`src/rtl/dual_rail_gray_monitor_pkg.sv`:
```
// Shared types and helpers for the dual-rail Gray walk monitor.
// Gray-to-binary decode and 4-bit popcount are used by the top-level checker.
package dual_rail_pkg;

  typedef enum logic [1:0] {
    StIdle,
    StTrack,
    StFault
  } state_e;

  localparam int unsigned IDX_W    = 4;
  localparam int unsigned WALK_LEN = 16;

  function automatic logic [IDX_W-1:0] gray2bin(input logic [IDX_W-1:0] g);
    logic [IDX_W-1:0] b;
    b[3] = g[3];
    b[2] = b[3] ^ g[2];
    b[1] = b[2] ^ g[1];
    b[0] = b[1] ^ g[0];
    return b;
  endfunction

  function automatic logic [2:0] popcount4(input logic [3:0] v);
    return 3'(v[0]) + 3'(v[1]) + 3'(v[2]) + 3'(v[3]);
  endfunction

endpackage

```
`src/rtl/dual_rail_gray_monitor_if.sv`:
```
// Stimulus rails in, decoded index / error flags / counters out.
// The master modport drives the rails; the slave modport is the monitor.
interface dual_rail_gray_monitor_if #(
  parameter int unsigned CNT_W = 8
);
  import dual_rail_pkg::*;

  logic             in_valid;
  logic             a, b, c, d;
  logic             an, bn, cn, dn;
  logic             clear;
  logic             idx_valid;
  logic [IDX_W-1:0] idx;
  logic             rail_err;
  logic             step_err;
  logic             seq_err;
  logic             fault;
  logic             walk_done;
  logic [CNT_W-1:0] word_count;

  modport master (
    output in_valid, a, b, c, d, an, bn, cn, dn, clear,
    input  idx_valid, idx, rail_err, step_err, seq_err, fault, walk_done, word_count
  );

  modport slave (
    input  in_valid, a, b, c, d, an, bn, cn, dn, clear,
    output idx_valid, idx, rail_err, step_err, seq_err, fault, walk_done, word_count
  );

endinterface

```
`src/rtl/dual_rail_gray_monitor_capture.sv`:
```
// Packs the true rails into a Gray word (a = MSB) and checks that every
// true/complement pair is complementary.
module dual_rail_capture (
  input  logic       i_a,
  input  logic       i_b,
  input  logic       i_c,
  input  logic       i_d,
  input  logic       i_an,
  input  logic       i_bn,
  input  logic       i_cn,
  input  logic       i_dn,
  output logic [3:0] o_g,
  output logic       o_rail_ok
);

  assign o_g       = {i_a, i_b, i_c, i_d};
  assign o_rail_ok = &({i_a, i_b, i_c, i_d} ^ {i_an, i_bn, i_cn, i_dn});

endmodule

```
`src/rtl/dual_rail_gray_monitor.sv`:
```
// Dual-rail Gray stimulus monitor: rail integrity, unit-distance stepping and
// canonical reflected-Gray walk checking, with sticky fault and walk counting.
module dual_rail_gray_monitor
  import dual_rail_pkg::*;
#(
  parameter int unsigned CNT_W = 8
) (
  input logic                    clk,
  input logic                    rst_n,
  dual_rail_gray_monitor_if.slave bus
);

  logic [3:0]       w_g;
  logic             w_rail_ok;
  logic [IDX_W-1:0] w_dec;
  logic             w_step_bad;
  logic             w_seq_bad;

  state_e           r_state, w_state_nxt;
  logic [IDX_W-1:0] r_idx, w_idx_nxt;
  logic [3:0]       r_prev, w_prev_nxt;
  logic [IDX_W-1:0] r_expected, w_expected_nxt;
  logic [4:0]       r_run, w_run_nxt;
  logic [CNT_W-1:0] r_word_count, w_word_count_nxt;
  logic             r_idx_valid, w_idx_valid_nxt;
  logic             r_rail_err, w_rail_err_nxt;
  logic             r_step_err, w_step_err_nxt;
  logic             r_seq_err, w_seq_err_nxt;
  logic             r_walk_done, w_walk_done_nxt;

  dual_rail_capture u_capture (
    .i_a       (bus.a),
    .i_b       (bus.b),
    .i_c       (bus.c),
    .i_d       (bus.d),
    .i_an      (bus.an),
    .i_bn      (bus.bn),
    .i_cn      (bus.cn),
    .i_dn      (bus.dn),
    .o_g       (w_g),
    .o_rail_ok (w_rail_ok)
  );

  assign w_dec      = gray2bin(w_g);
  assign w_step_bad = popcount4(w_g ^ r_prev) != 3'd1;
  assign w_seq_bad  = w_dec != r_expected;

  always_comb begin
    w_state_nxt      = r_state;
    w_idx_nxt        = r_idx;
    w_prev_nxt       = r_prev;
    w_expected_nxt   = r_expected;
    w_run_nxt        = r_run;
    w_word_count_nxt = r_word_count;
    w_idx_valid_nxt  = 1'b0;
    w_rail_err_nxt   = 1'b0;
    w_step_err_nxt   = 1'b0;
    w_seq_err_nxt    = 1'b0;
    w_walk_done_nxt  = 1'b0;

    if (bus.clear) begin
      // Clear beats a coincident word: the word is dropped entirely.
      w_state_nxt      = StIdle;
      w_word_count_nxt = '0;
      w_run_nxt        = '0;
      w_prev_nxt       = '0;
      w_expected_nxt   = '0;
    end else if (bus.in_valid) begin
      if (!w_rail_ok) begin
        w_rail_err_nxt = 1'b1;
        w_state_nxt    = StFault;
      end else begin
        if (r_word_count != '1) w_word_count_nxt = r_word_count + 1'b1;
        w_idx_valid_nxt = 1'b1;
        w_idx_nxt       = w_dec;
        w_prev_nxt      = w_g;
        w_expected_nxt  = w_dec + 4'd1;
        unique case (r_state)
          StIdle: begin
            w_run_nxt   = (w_dec == '0) ? 5'd1 : 5'd0;
            w_state_nxt = StTrack;
          end
          StTrack: begin
            w_step_err_nxt = w_step_bad;
            w_seq_err_nxt  = w_seq_bad;
            if (w_step_bad || w_seq_bad) begin
              w_state_nxt = StFault;
              w_run_nxt   = '0;
            end else if (w_dec == '0) begin
              w_run_nxt = 5'd1;
            end else if (r_run != '0) begin
              if (r_run == 5'(WALK_LEN - 1) && w_dec == 4'hF) begin
                w_walk_done_nxt = 1'b1;
                w_run_nxt       = '0;
              end else begin
                w_run_nxt = r_run + 5'd1;
              end
            end
          end
          StFault: begin
            w_step_err_nxt = w_step_bad;
            w_seq_err_nxt  = w_seq_bad;
          end
          default: w_state_nxt = StIdle;
        endcase
      end
    end
  end

  always_ff @(posedge clk or negedge rst_n) begin
    if (!rst_n) begin
      r_state      <= StIdle;
      r_idx        <= '0;
      r_prev       <= '0;
      r_expected   <= '0;
      r_run        <= '0;
      r_word_count <= '0;
      r_idx_valid  <= 1'b0;
      r_rail_err   <= 1'b0;
      r_step_err   <= 1'b0;
      r_seq_err    <= 1'b0;
      r_walk_done  <= 1'b0;
    end else begin
      r_state      <= w_state_nxt;
      r_idx        <= w_idx_nxt;
      r_prev       <= w_prev_nxt;
      r_expected   <= w_expected_nxt;
      r_run        <= w_run_nxt;
      r_word_count <= w_word_count_nxt;
      r_idx_valid  <= w_idx_valid_nxt;
      r_rail_err   <= w_rail_err_nxt;
      r_step_err   <= w_step_err_nxt;
      r_seq_err    <= w_seq_err_nxt;
      r_walk_done  <= w_walk_done_nxt;
    end
  end

  assign bus.idx_valid  = r_idx_valid;
  assign bus.idx        = r_idx;
  assign bus.rail_err   = r_rail_err;
  assign bus.step_err   = r_step_err;
  assign bus.seq_err    = r_seq_err;
  assign bus.fault      = (r_state == StFault);
  assign bus.walk_done  = r_walk_done;
  assign bus.word_count = r_word_count;

endmodule
```
`src/flat_wrapper.sv`:
```
// flat-port wrapper written by rule: the top's interface ports become plain ports
module dual_rail_gray_monitor_flat import dual_rail_pkg::*;
#(
  parameter int unsigned CNT_W = 8
)
  (clk, rst_n, bus_in_valid, bus_a, bus_b, bus_c, bus_d, bus_an, bus_bn, bus_cn, bus_dn, bus_clear, bus_idx_valid, bus_idx, bus_rail_err, bus_step_err, bus_seq_err, bus_fault, bus_walk_done, bus_word_count);
  dual_rail_gray_monitor_if #(.CNT_W(CNT_W)) bus_i ();
  input logic clk;
  input logic rst_n;
  input wire logic [$bits(bus_i.in_valid)-1:0] bus_in_valid;
  input wire logic [$bits(bus_i.a)-1:0] bus_a;
  input wire logic [$bits(bus_i.b)-1:0] bus_b;
  input wire logic [$bits(bus_i.c)-1:0] bus_c;
  input wire logic [$bits(bus_i.d)-1:0] bus_d;
  input wire logic [$bits(bus_i.an)-1:0] bus_an;
  input wire logic [$bits(bus_i.bn)-1:0] bus_bn;
  input wire logic [$bits(bus_i.cn)-1:0] bus_cn;
  input wire logic [$bits(bus_i.dn)-1:0] bus_dn;
  input wire logic [$bits(bus_i.clear)-1:0] bus_clear;
  output wire logic [$bits(bus_i.idx_valid)-1:0] bus_idx_valid;
  output wire logic [$bits(bus_i.idx)-1:0] bus_idx;
  output wire logic [$bits(bus_i.rail_err)-1:0] bus_rail_err;
  output wire logic [$bits(bus_i.step_err)-1:0] bus_step_err;
  output wire logic [$bits(bus_i.seq_err)-1:0] bus_seq_err;
  output wire logic [$bits(bus_i.fault)-1:0] bus_fault;
  output wire logic [$bits(bus_i.walk_done)-1:0] bus_walk_done;
  output wire logic [$bits(bus_i.word_count)-1:0] bus_word_count;
  assign bus_i.in_valid = bus_in_valid;
  assign bus_i.a = bus_a;
  assign bus_i.b = bus_b;
  assign bus_i.c = bus_c;
  assign bus_i.d = bus_d;
  assign bus_i.an = bus_an;
  assign bus_i.bn = bus_bn;
  assign bus_i.cn = bus_cn;
  assign bus_i.dn = bus_dn;
  assign bus_i.clear = bus_clear;
  assign bus_idx_valid = bus_i.idx_valid;
  assign bus_idx = bus_i.idx;
  assign bus_rail_err = bus_i.rail_err;
  assign bus_step_err = bus_i.step_err;
  assign bus_seq_err = bus_i.seq_err;
  assign bus_fault = bus_i.fault;
  assign bus_walk_done = bus_i.walk_done;
  assign bus_word_count = bus_i.word_count;
  dual_rail_gray_monitor #(.CNT_W(CNT_W)) u_core (.clk(clk), .rst_n(rst_n), .bus(bus_i));
endmodule
```
`config.mk`:
```
export PLATFORM = asap7
export DESIGN_NAME = dual_rail_gray_monitor_flat
export DESIGN_NICKNAME = d
export VERILOG_FILES = /design/src/rtl/dual_rail_gray_monitor_pkg.sv /design/src/rtl/dual_rail_gray_monitor_if.sv /design/src/rtl/dual_rail_gray_monitor_capture.sv /design/src/rtl/dual_rail_gray_monitor.sv /design/src/flat_wrapper.sv
export SDC_FILE = /design/constraint.sdc
export NUM_CORES = 1
export LEC_CHECK = 0
export ABC_AREA = 1
export BUFFER_PORTS_ARGS = -buffer_cell BUFx2_ASAP7_75t_R
export CAP_MARGIN = 20
export CORE_MARGIN = 2.5
export CORE_UTILIZATION = 53
export CORNER = TC
export DETAILED_ROUTE_END_ITERATION = 10
export PLACE_DENSITY = 0.78
export SYNTH_ARGS = -nofsm -noshare
export SYNTH_HDL_FRONTEND = slang
export SYNTH_SLANG_ARGS = --single-unit
```
`constraint.sdc`:
```
# times in ps, capacitances in fF
create_clock -name clk -period 442 [get_ports clk]
set_input_delay 22.1 -clock clk [delete_from_list [all_inputs] [get_ports clk]]
set_output_delay 22.1 -clock clk [all_outputs]
set_load 1 [all_outputs]
```
==> results of run 1 <==
## cells in the final DEF (no fill, tap or decap)
cell type,n
INVx1,44
TIEHIx1,31
NOR2x1,22
XOR2x2,8
OR3x1,5
AO32x1,3
OR4x1,1
NOR3x1,2
OAI22x1,1
BUFx3,2
DFFASRHQNx1,31
AND2x2,9
NOR2x2,1
AO21x1,15
AOI211x1,1
AND3x1,9
OA211x2,2
OAI21x1,13
INVx2,1
OR2x2,1
AND4x1,3
NAND3x2,1
NAND2x1,27
XNOR2x2,5
BUFx2,41
AOI21x1,13
BUFx10,1
OA21x2,3
INVx4,1
FAx1,1
## path summary, 6_finish.rpt
check | start | endpoint | depth (start not counted) | slack, ps
setup / recovery | u_core.r_expected[1]$_DFFE_PN0P_ | u_core.r_run[1]$_DFFE_PN0P_ | 10 | 32
hold / removal | rst_n | u_core.r_run[2]$_DFFE_PN0P_ | 2 | 0.4
setup reg to reg | u_core.r_expected[1]$_DFFE_PN0P_ | u_core.r_run[1]$_DFFE_PN0P_ | 10 | 32
hold reg to reg | u_core.bus.word_count[5]$_DFFE_PN0P_ | u_core.bus.word_count[5]$_DFFE_PN0P_ | 1 | 56
max in group asynchronous | rst_n | u_core.r_prev[2]$_DFFE_PN0P_ | 2 | 403
min in group clk | bus_c | u_core.r_prev[1]$_DFFE_PN0P_ | 3 | 9
## per-stage QoR
stage / util, % / power [W] / instances / setup WS (ps)
6_report: 65.4 / 0.000188 / 352 / 32.4
2_1_floorplan: - / 0.000120 / 261 / 56.5
4_1_cts: 65.1 / 0.000189 / 350 / 31.3
3_5_place_dp: 63.2 / 0.000135 / 338 / 36.4
5_1_grt: 65.4 / 0.000196 / 352 / 17.6
3_3_place_gp: 63.2 / 0.000134 / 338 / 46.7
## layer usage
metal,wire (um),up-vias
M5,10,0
M3,270,100
M7,0,-
M2,214,1113
M6,0,0
M4,67,16
M1,-,822
## critical path, cell delays in order (launching register included)
cell and delay [ps]:
DFFASRHQNx1 74, XNOR2x2 44, FAx1 48, XNOR2x2 36, OAI21x1 10, AO21x1 24
INVx1 24, NAND3x2 23, OAI21x1 56, NOR2x1 36, NOR2x2 14
## power by group
part	switching (W)	internal, W
logic	0.0000343	0.0000281
registers	0.00000579	0.0000648
clock network	0.0000304	0.0000242
## final cells by class
cell class,count,share of cell area (%)
clock buffers,7,1.81
clock inverters,1,0.246
inverters,45,5.58
multi-input cells,146,43.3
flip-flops and latches,31,33.1
well taps,54,4.43
tie cells,31,3.82
repair buffers,37,7.68
## kinds of logic after synthesis
group                    synth area share [%]
XOR/XNOR                                 6.94
flip-flops                               39.1
adder cells (fa/ha/maj)                 0.679
AO/OA/AOI/OAI                            18.5
AND/OR/NAND/NOR                          25.1
other                                   0.145
buffers and inverters                    9.55
## state kept, by name, summed over array words and instances (netlist names)
name / cells
u_core.r_prev: 3
u_core.r_run: 5
u_core.r_state: 2
u_core.bus.step_err: 1
u_core.bus.rail_err: 1
u_core.r_expected: 4
u_core.bus.seq_err: 1
u_core.bus.idx_valid: 1
u_core.bus.walk_done: 1
u_core.bus.idx: 4
u_core.bus.word_count: 8
==> flow_summary.toml, run 1 <==
[run_status]
status = "finished, final reports clean"

[global_routing]
grt_use_m4_pct = 2.59
m2_usage_pct = 9.74
m3_usage_pct = 9.08
grt_max_degree = 32
grt.busiest_layer = "M2"
grt_pass1_wl_um = 921
grt_pass1_vias = 1923
grt_overflow = 0
track_usage_pct = 4.61

[synth]
avgSynthCellArea_sq_um = 0.130
synth_area_sq_um = 30.1
synth_top_cells_by_count = "INVx1 (44), DFFASRHQNx1 (31), NAND2x1 (27), NOR2x1 (22), AO21x1 (15)"
seq_area_frac_synth_pct = 39.1
syn_inst = 231
yosysTopAreaCellShare_pct = 39.1
synth_most_common_cell = "INVx1"
yosysUniqueCellTypes = 29
synth_flop_cell = "DFFASRHQNx1"
ys_top_cells_by_area = "DFFASRHQNx1 (39%), NAND2x1 (7.9%), INVx1 (6.4%), NOR2x1 (6.4%), AOI21x1 (5.0%)"
yosys.area.top_type = "DFFASRHQNx1"
yosys_warnings = 1
synthArstFlopShare_pct = 100
synth-seq-cells = 31

[worst_setup_path]
cp-end-kind = "flip-flop"
worstSetupStartpointType = "flip-flop"
cp.arrival_ps = 444
crit_type = "flip-flop to flip-flop"
worst-path-max-fanout = 10
cp_data_required_time_ps = 477

[hold_path]
hp-class = "input port to asynchronous set/reset pin"

[power_and_ir_drop]
power_leakage_nw = 23.1
p_per_area_nw_per_um2 = 5280
ir_drop_mv = 1.64

[timing]
finalHoldViolations = 0
holdWs_ps = 0.353
fin_worst_skew_ps = 4.74
tightest_slew_ps = 144
setup_viol = 0
min_period_over_period_pct = 92.7
fin_crit_ps = 410
setup_tns_ps = 0
max_slew_margin_pct = 55.0
rsz0062_at_grt = "false"
fmax_ghz = 2.44
drv_slew = 0

[place]
post-dp-hpwl_um = 449
place_area_sq_um = 34.4
gp_congestion = 0.552
placement.io_buffers = 29

[cells_and_area]
seqCellArea_sq_um = 11.8
num_antenna_cells = 0
finalInstanceArea_sq_um = 35.5
multi_input_area_sq_um = 15.4
area_growth_pct = 18.1
drive_gt1_share_pct = 25.5
fillers = 308
nNetsFinal = 310

[floorplanning]
start_util_pct = 55.3
die_h_um = 12.5
die_area_sq_um = 157
die_w_um = 12.5
core-area_sq_um = 54.3
num_io_pins = 30
rows = 27

[clock_tree]
path_clk_slew_ps = 32
htree_levels = 2
clock_path_buffers = 2
postCtsSetupBuffers = 0
cts_resized = 0
clk_latency_ps = 52
cts_sinks = 31
cts_tree = "built"
numCtsBuffers = 5
holdBufCountCts = 4
root_buffer = "BUFx2"

[routing]
vias = 2051
wl_per_cell_um = 1.60
drc = 0
viasPerCell = 5.83
drtAntennaViolNets = 0
drt_iter0_drc = 26
first_pass_iters = 2
drt_wl_total_um = 562

[job]
drv_cap = 0
Power figures use the tool's default switching activity.
==> inputs of run 2 (changes only) <==
CTS_BUF_LIST = BUFx8_ASAP7_75t_R BUFx16f_ASAP7_75t_R   (was not set)
==> run 2 against run 1 <==
Compared with the run above:
- clock power is 32% higher
- sequential power up 1%
- cell count decreased by 1.1%
- global-route usage is essentially flat
- critical path depth stayed put
- cell area increased by 0.12%
- hold slack gained 5.5 ps
- highest routed layer unchanged
==> flow_summary.toml, run 2 (synthesized netlist as in run 1, its figures left out) <==
[run_status]
status = "finished, final reports clean"

[clock_tree]
cts_sinks = 31
numCtsBuffers = 5
cts_resized = 0
clk_latency_ps = 47
htree_levels = 2
root_buffer = "BUFx8"
cts_tree = "built"
postCtsSetupBuffers = 0
path_clk_slew_ps = 15
clock_path_buffers = 2
holdBufCountCts = 2

[worst_setup_path]
cp_data_required_time_ps = 471
cp-end-kind = "flip-flop"
crit_type = "flip-flop to flip-flop"
slowest_stage = "DFFASRHQNx1"
worstSetupStartpointType = "flip-flop"
worst-path-max-fanout = 10
max_stage_delay_ps = 69
cp.arrival_ps = 435
cp_cell_sequence = "XNOR2x2 > FAx1 > XNOR2x2 > OAI21x1 > AO21x1 > INVx1 > NAND3x2 > OAI21x1 > NOR2x1 > NOR2x2"

[floorplanning]
start_util_pct = 55.3
core-area_sq_um = 54.3
num_io_pins = 30
die_w_um = 12.5
rows = 27
die_h_um = 12.5
die_area_sq_um = 157

[global_routing]
track_usage_pct = 4.58
grt_max_degree = 32
grt_pass1_wl_um = 919
grt_overflow = 0
grt_pass1_vias = 1938

[power_and_ir_drop]
ir_drop_mv = 1.97
power_frac_clock_pct = 35.2
switching_share_pct = 34.9
power_leakage_nw = 23.4
switchingPower_w = 0.0000715
seqPwrFrac_pct = 34.7
pwr-share-comb_pct = 30.1
internal_power_w = 0.000134
p_per_area_nw_per_um2 = 5770

[routing]
m4_length_um = 72
viasPerCell = 5.83
drt_wl_total_um = 551
drt_iter0_drc = 60
drtAntennaViolNets = 0
drc = 0
vias = 2029
first_pass_iters = 3
drt-m2-wl_um = 209
m3_length_um = 260
wl_per_cell_um = 1.58

[hold_path]
hp-class = "input port to flip-flop"

[timing]
max_slew_margin_pct = 55.9
setup_viol = 0
tightest_slew_ps = 141
setup_tns_ps = 0
fmax_ghz = 2.46
rsz0062_at_grt = "false"
drv_slew = 0
min_period_over_period_pct = 91.8
finalHoldViolations = 0
fin_worst_skew_ps = 2.51
holdWs_ps = 5.90
fin_crit_ps = 406

[cells_and_area]
utilization_pct = 65.5
largest_reg_flops = 8
area_growth_pct = 18.3
final_cell_mix = "INVx1 (45), BUFx2 (31), DFFASRHQNx1 (31), TIEHIx1 (31), NAND2x1 (27)"
nNetsFinal = 306
layout_commonest_cell = "INVx1"
num_antenna_cells = 0
multi_input_area_sq_um = 15.4
drive_gt1_share_pct = 24.1
fillers = 305
seqCellArea_sq_um = 11.8

[place]
post-dp-hpwl_um = 449
placement.io_buffers = 29
gp_congestion = 0.552

[job]
drv_cap = 0
-- run 2: changes by cell type in the layout (fill, tap and decap cells not counted), sizes merged --
cell,delta
INV,+2
BUF,-6
-- run 2: worst paths after layout --
| check | start | end | slack [ps] | cells after the start |
|---|---|---|---|---|
| max | u_core.r_expected[1]$_DFFE_PN0P_ | u_core.r_run[1]$_DFFE_PN0P_ | 36 | 10 |
| min | bus_in_valid | u_core.bus.rail_err$_DFF_PN0_ | 6 | 2 |
| max reg2reg | u_core.r_expected[1]$_DFFE_PN0P_ | u_core.r_run[1]$_DFFE_PN0P_ | 36 | 10 |
| min reg2reg | u_core.bus.word_count[5]$_DFFE_PN0P_ | u_core.bus.word_count[5]$_DFFE_PN0P_ | 58 | 1 |
| max in group asynchronous | rst_n | u_core.r_run[3]$_DFFE_PN0P_ | 399 | 2 |
| min in group asynchronous | rst_n | u_core.r_run[2]$_DFFE_PN0P_ | 9 | 2 |
-- run 2: through the flow --
stage               power [W]  setup WS (ps)  area, sq um  cells
floorplan            0.000120           56.5         31.4    261
finish               0.000205           36.3         35.6    348
detailed placement   0.000135           36.4         34.4    338
global placement     0.000134           46.7         34.4    338
CTS                  0.000207           35.6         35.6    348
global route         0.000214           22.9         35.6    348
-- run 2: per-layer routing --
metal / share of wire (%) / track usage, % / up-vias
M1: - / - / 814
M2: 38 / 9.81 / 1085
M4: 13 / 2.57 / 17
M3: 47 / 8.98 / 113
M5: 1.6 / 0.927 / 0
M7: 0 / 0 / -
M6: 0 / 0 / 0
-- run 2: final cells by class --
| class | count | area share, % |
|---|---|---|
| Inverter | 45 | 5.58 |
| Timing Repair Buffer | 33 | 6.85 |
| Multi-Input combinational cell | 146 | 43.3 |
| Tie cell | 31 | 3.81 |
| Tap cell | 54 | 4.43 |
| Clock buffer | 5 | 2.46 |
| Sequential cell | 31 | 33.0 |
| Clock inverter | 3 | 0.533 |
-- run 2: critical path: cells and delay by family, from the launching register on --
kind            cells  cell delay [ps]
fa+ha+maj           1               48
compound gates      3               89
xor+xnor            2               81
simple gates        3               73
flops               1               69
buf+inv             1               24
-- run 2: power by group through the flow --
stage	registers (W)	clock network [W]	logic (W)
2_1_floorplan	0.0000716	0	0.0000488
3_3_place_gp	0.0000722	0	0.0000614
3_5_place_dp	0.0000724	0	0.0000623
4_1_cts	0.0000713	0.0000729	0.0000627
5_1_grt	0.0000717	0.0000763	0.0000659
6_report	0.0000713	0.0000722	0.0000617
==> inputs of run 3 (changes only) <==
MAX_ROUTING_LAYER = M5   (was not set)
==> run 3 against run 2 <==
Compared with the run above:
- sequential power about the same
- power is 3.2% higher
- cell count is the same
- sequential cell count stayed put
- clock power grew 8.9%
- non-clock buffer count stayed put
- cell area rose by 0.33%
- largest power group unchanged
- critical endpoint unchanged
- clock-buffer cell count is 1 higher
- die area unchanged
- combinational power barely moved
==> flow_summary.toml, run 3 (synthesized netlist as in run 1, its figures left out) <==
[routing]
drt_iter0_drc = 48
m4_length_um = 71
vias = 2041
first_pass_iters = 2
wl_per_cell_um = 1.58
drt_wl_total_um = 551
m3_length_um = 259
drc = 0
drt-m2-wl_um = 209
drtAntennaViolNets = 0
viasPerCell = 5.86

[cells_and_area]
final_cell_mix = "INVx1 (44), BUFx2 (31), DFFASRHQNx1 (31), TIEHIx1 (31), NAND2x1 (27)"
layout_commonest_cell = "INVx1"
num_antenna_cells = 0
finalInstanceArea_sq_um = 35.7
area_growth_pct = 18.7
drive_gt1_share_pct = 24.5
utilization_pct = 65.7
nNetsFinal = 306
largest_reg_flops = 8

[clock_tree]
path_clk_slew_ps = 14
htree_levels = 2
cts_resized = 0
numCtsBuffers = 5
root_buffer = "BUFx8"
cts_sinks = 31
clk_latency_ps = 47
clock_path_buffers = 2
cts_tree = "built"

[timing]
finalHoldViolations = 0
fin_crit_ps = 406
drv_slew = 0
fmax_ghz = 2.46
setup_tns_ps = 0
tightest_slew_ps = 136
rsz0062_at_grt = "false"
min_period_over_period_pct = 91.8
max_slew_margin_pct = 57.6
fin_worst_skew_ps = 2.10
setup_ws_ps = 36.2
holdWs_ps = 6.17
setup_viol = 0

[global_routing]
grt_overflow = 0
grt_max_degree = 32
grt_use_m4_pct = 2.75
grt.busiest_layer = "M2"
grt_pass1_wl_um = 914
grt_pass1_vias = 1905
track_usage_pct = 6.00
m3_usage_pct = 8.71
m2_usage_pct = 9.86

[worst_setup_path]
crit_type = "flip-flop to flip-flop"
cp.depth = 10
cp-end-kind = "flip-flop"
cp_data_required_time_ps = 471
r2r_setup_slack_ps = 36
r2r_cells = 10
worstSetupStartpointType = "flip-flop"
reg2reg_to = "u_core.r_run[1]$_DFFE_PN0P_"
slowest_stage = "DFFASRHQNx1"
cp-endpoint = "u_core.r_run[1]$_DFFE_PN0P_"
cpLargestDelayFamily = "compound AO/OA/AOI/OAI gates"
r2r-start = "u_core.r_expected[1]$_DFFE_PN0P_"
crit_start = "u_core.r_expected[1]$_DFFE_PN0P_"
worst-path-max-fanout = 10
cp_cell_sequence = "XNOR2x2 > FAx1 > XNOR2x2 > OAI21x1 > AO21x1 > INVx1 > NAND3x2 > OAI21x1 > NOR2x1 > NOR2x2"
cp.arrival_ps = 435
max_stage_delay_ps = 68
path_buf_inv = 1

[place]
gp_congestion = 0.600
place_area_sq_um = 34.4
post-dp-hpwl_um = 442
placement.io_buffers = 29
post-place-ws_ps = 39.3

[floorplanning]
die_area_sq_um = 157
die_w_um = 12.5
start_util_pct = 55.3
die_h_um = 12.5
rows = 27
core-area_sq_um = 54.3
num_io_pins = 30

[hold_path]
hp-class = "input port to flip-flop"

[power_and_ir_drop]
power_leakage_nw = 23.6
ir_drop_mv = 1.77
p_per_area_nw_per_um2 = 5930

[job]
drv_cap = 0

[run_status]
status = "finished, final reports clean"
-- run 3: cell count changes in the layout (fill, tap and decap cells not counted) --
| cell | previous run | this run |
|---|---|---|
| INVx1 | 45 | 44 |
| BUFx8 | 5 | 6 |
| INVx3 | 0 | 1 |
| INVx4 | 1 | 0 |
-- run 3: worst min-delay path by stage --
stage,start,to,depth (start not counted)
after floorplan,rst_n,u_core.bus.idx[0]$_DFFE_PN0P_,0
after global placement,bus_clear,u_core.bus.word_count[6]$_DFFE_PN0P_,2
after detailed placement,bus_clear,u_core.bus.word_count[6]$_DFFE_PN0P_,2
after CTS,bus_in_valid,u_core.bus.rail_err$_DFF_PN0_,2
after global routing,bus_in_valid,u_core.bus.rail_err$_DFF_PN0_,2
final,bus_in_valid,u_core.bus.rail_err$_DFF_PN0_,2
-- run 3: where the power goes --
part	internal [W]	switching [W]	total, W
Combinational	0.0000276	0.0000341	0.0000617
Sequential	0.0000655	0.00000575	0.0000712
Clock	0.0000474	0.0000313	0.0000786
-- run 3: cell type report --
class,count,area [sq um]
fill,288,18.6
multi-input combinational,146,15.4
sequential,31,11.8
timing repair buffer,33,2.43
inverter,45,1.98
tap,54,1.57
tie,31,1.36
clock buffer,6,1.05
clock inverter,2,0.131
-- run 3: repair_timing --
| action | 4_1_cts | 5_1_grt |
|---|---|---|
| setup buffers | 0 | 0 |
| hold buffers | 2 | 0 |
| hold endpoints to repair | 12 | 0 |
-- run 3: per-stage QoR --
stage	power, W	instances
finish	0.000212	348
global route	0.000220	348
CTS	0.000213	348
detailed placement	0.000135	338
global placement	0.000134	338
floorplan	0.000120	261
-- run 3: worst register-to-register path, stage delays in order, from the launching register on --
cell	delay (ps)
DFFASRHQNx1	68
XNOR2x2	44
FAx1	48
XNOR2x2	37
OAI21x1	10
AO21x1	24
INVx1	24
NAND3x2	24
OAI21x1	57
NOR2x1	38
NOR2x2	14
-- run 3: layer usage --
layer / vias up / share of wire (%)
M4: 18 / 13
M2: 1110 / 38
M3: 98 / 47
M6: 0 / 0
M1: 815 / -
M7: - / 0
M5: 0 / 2.0
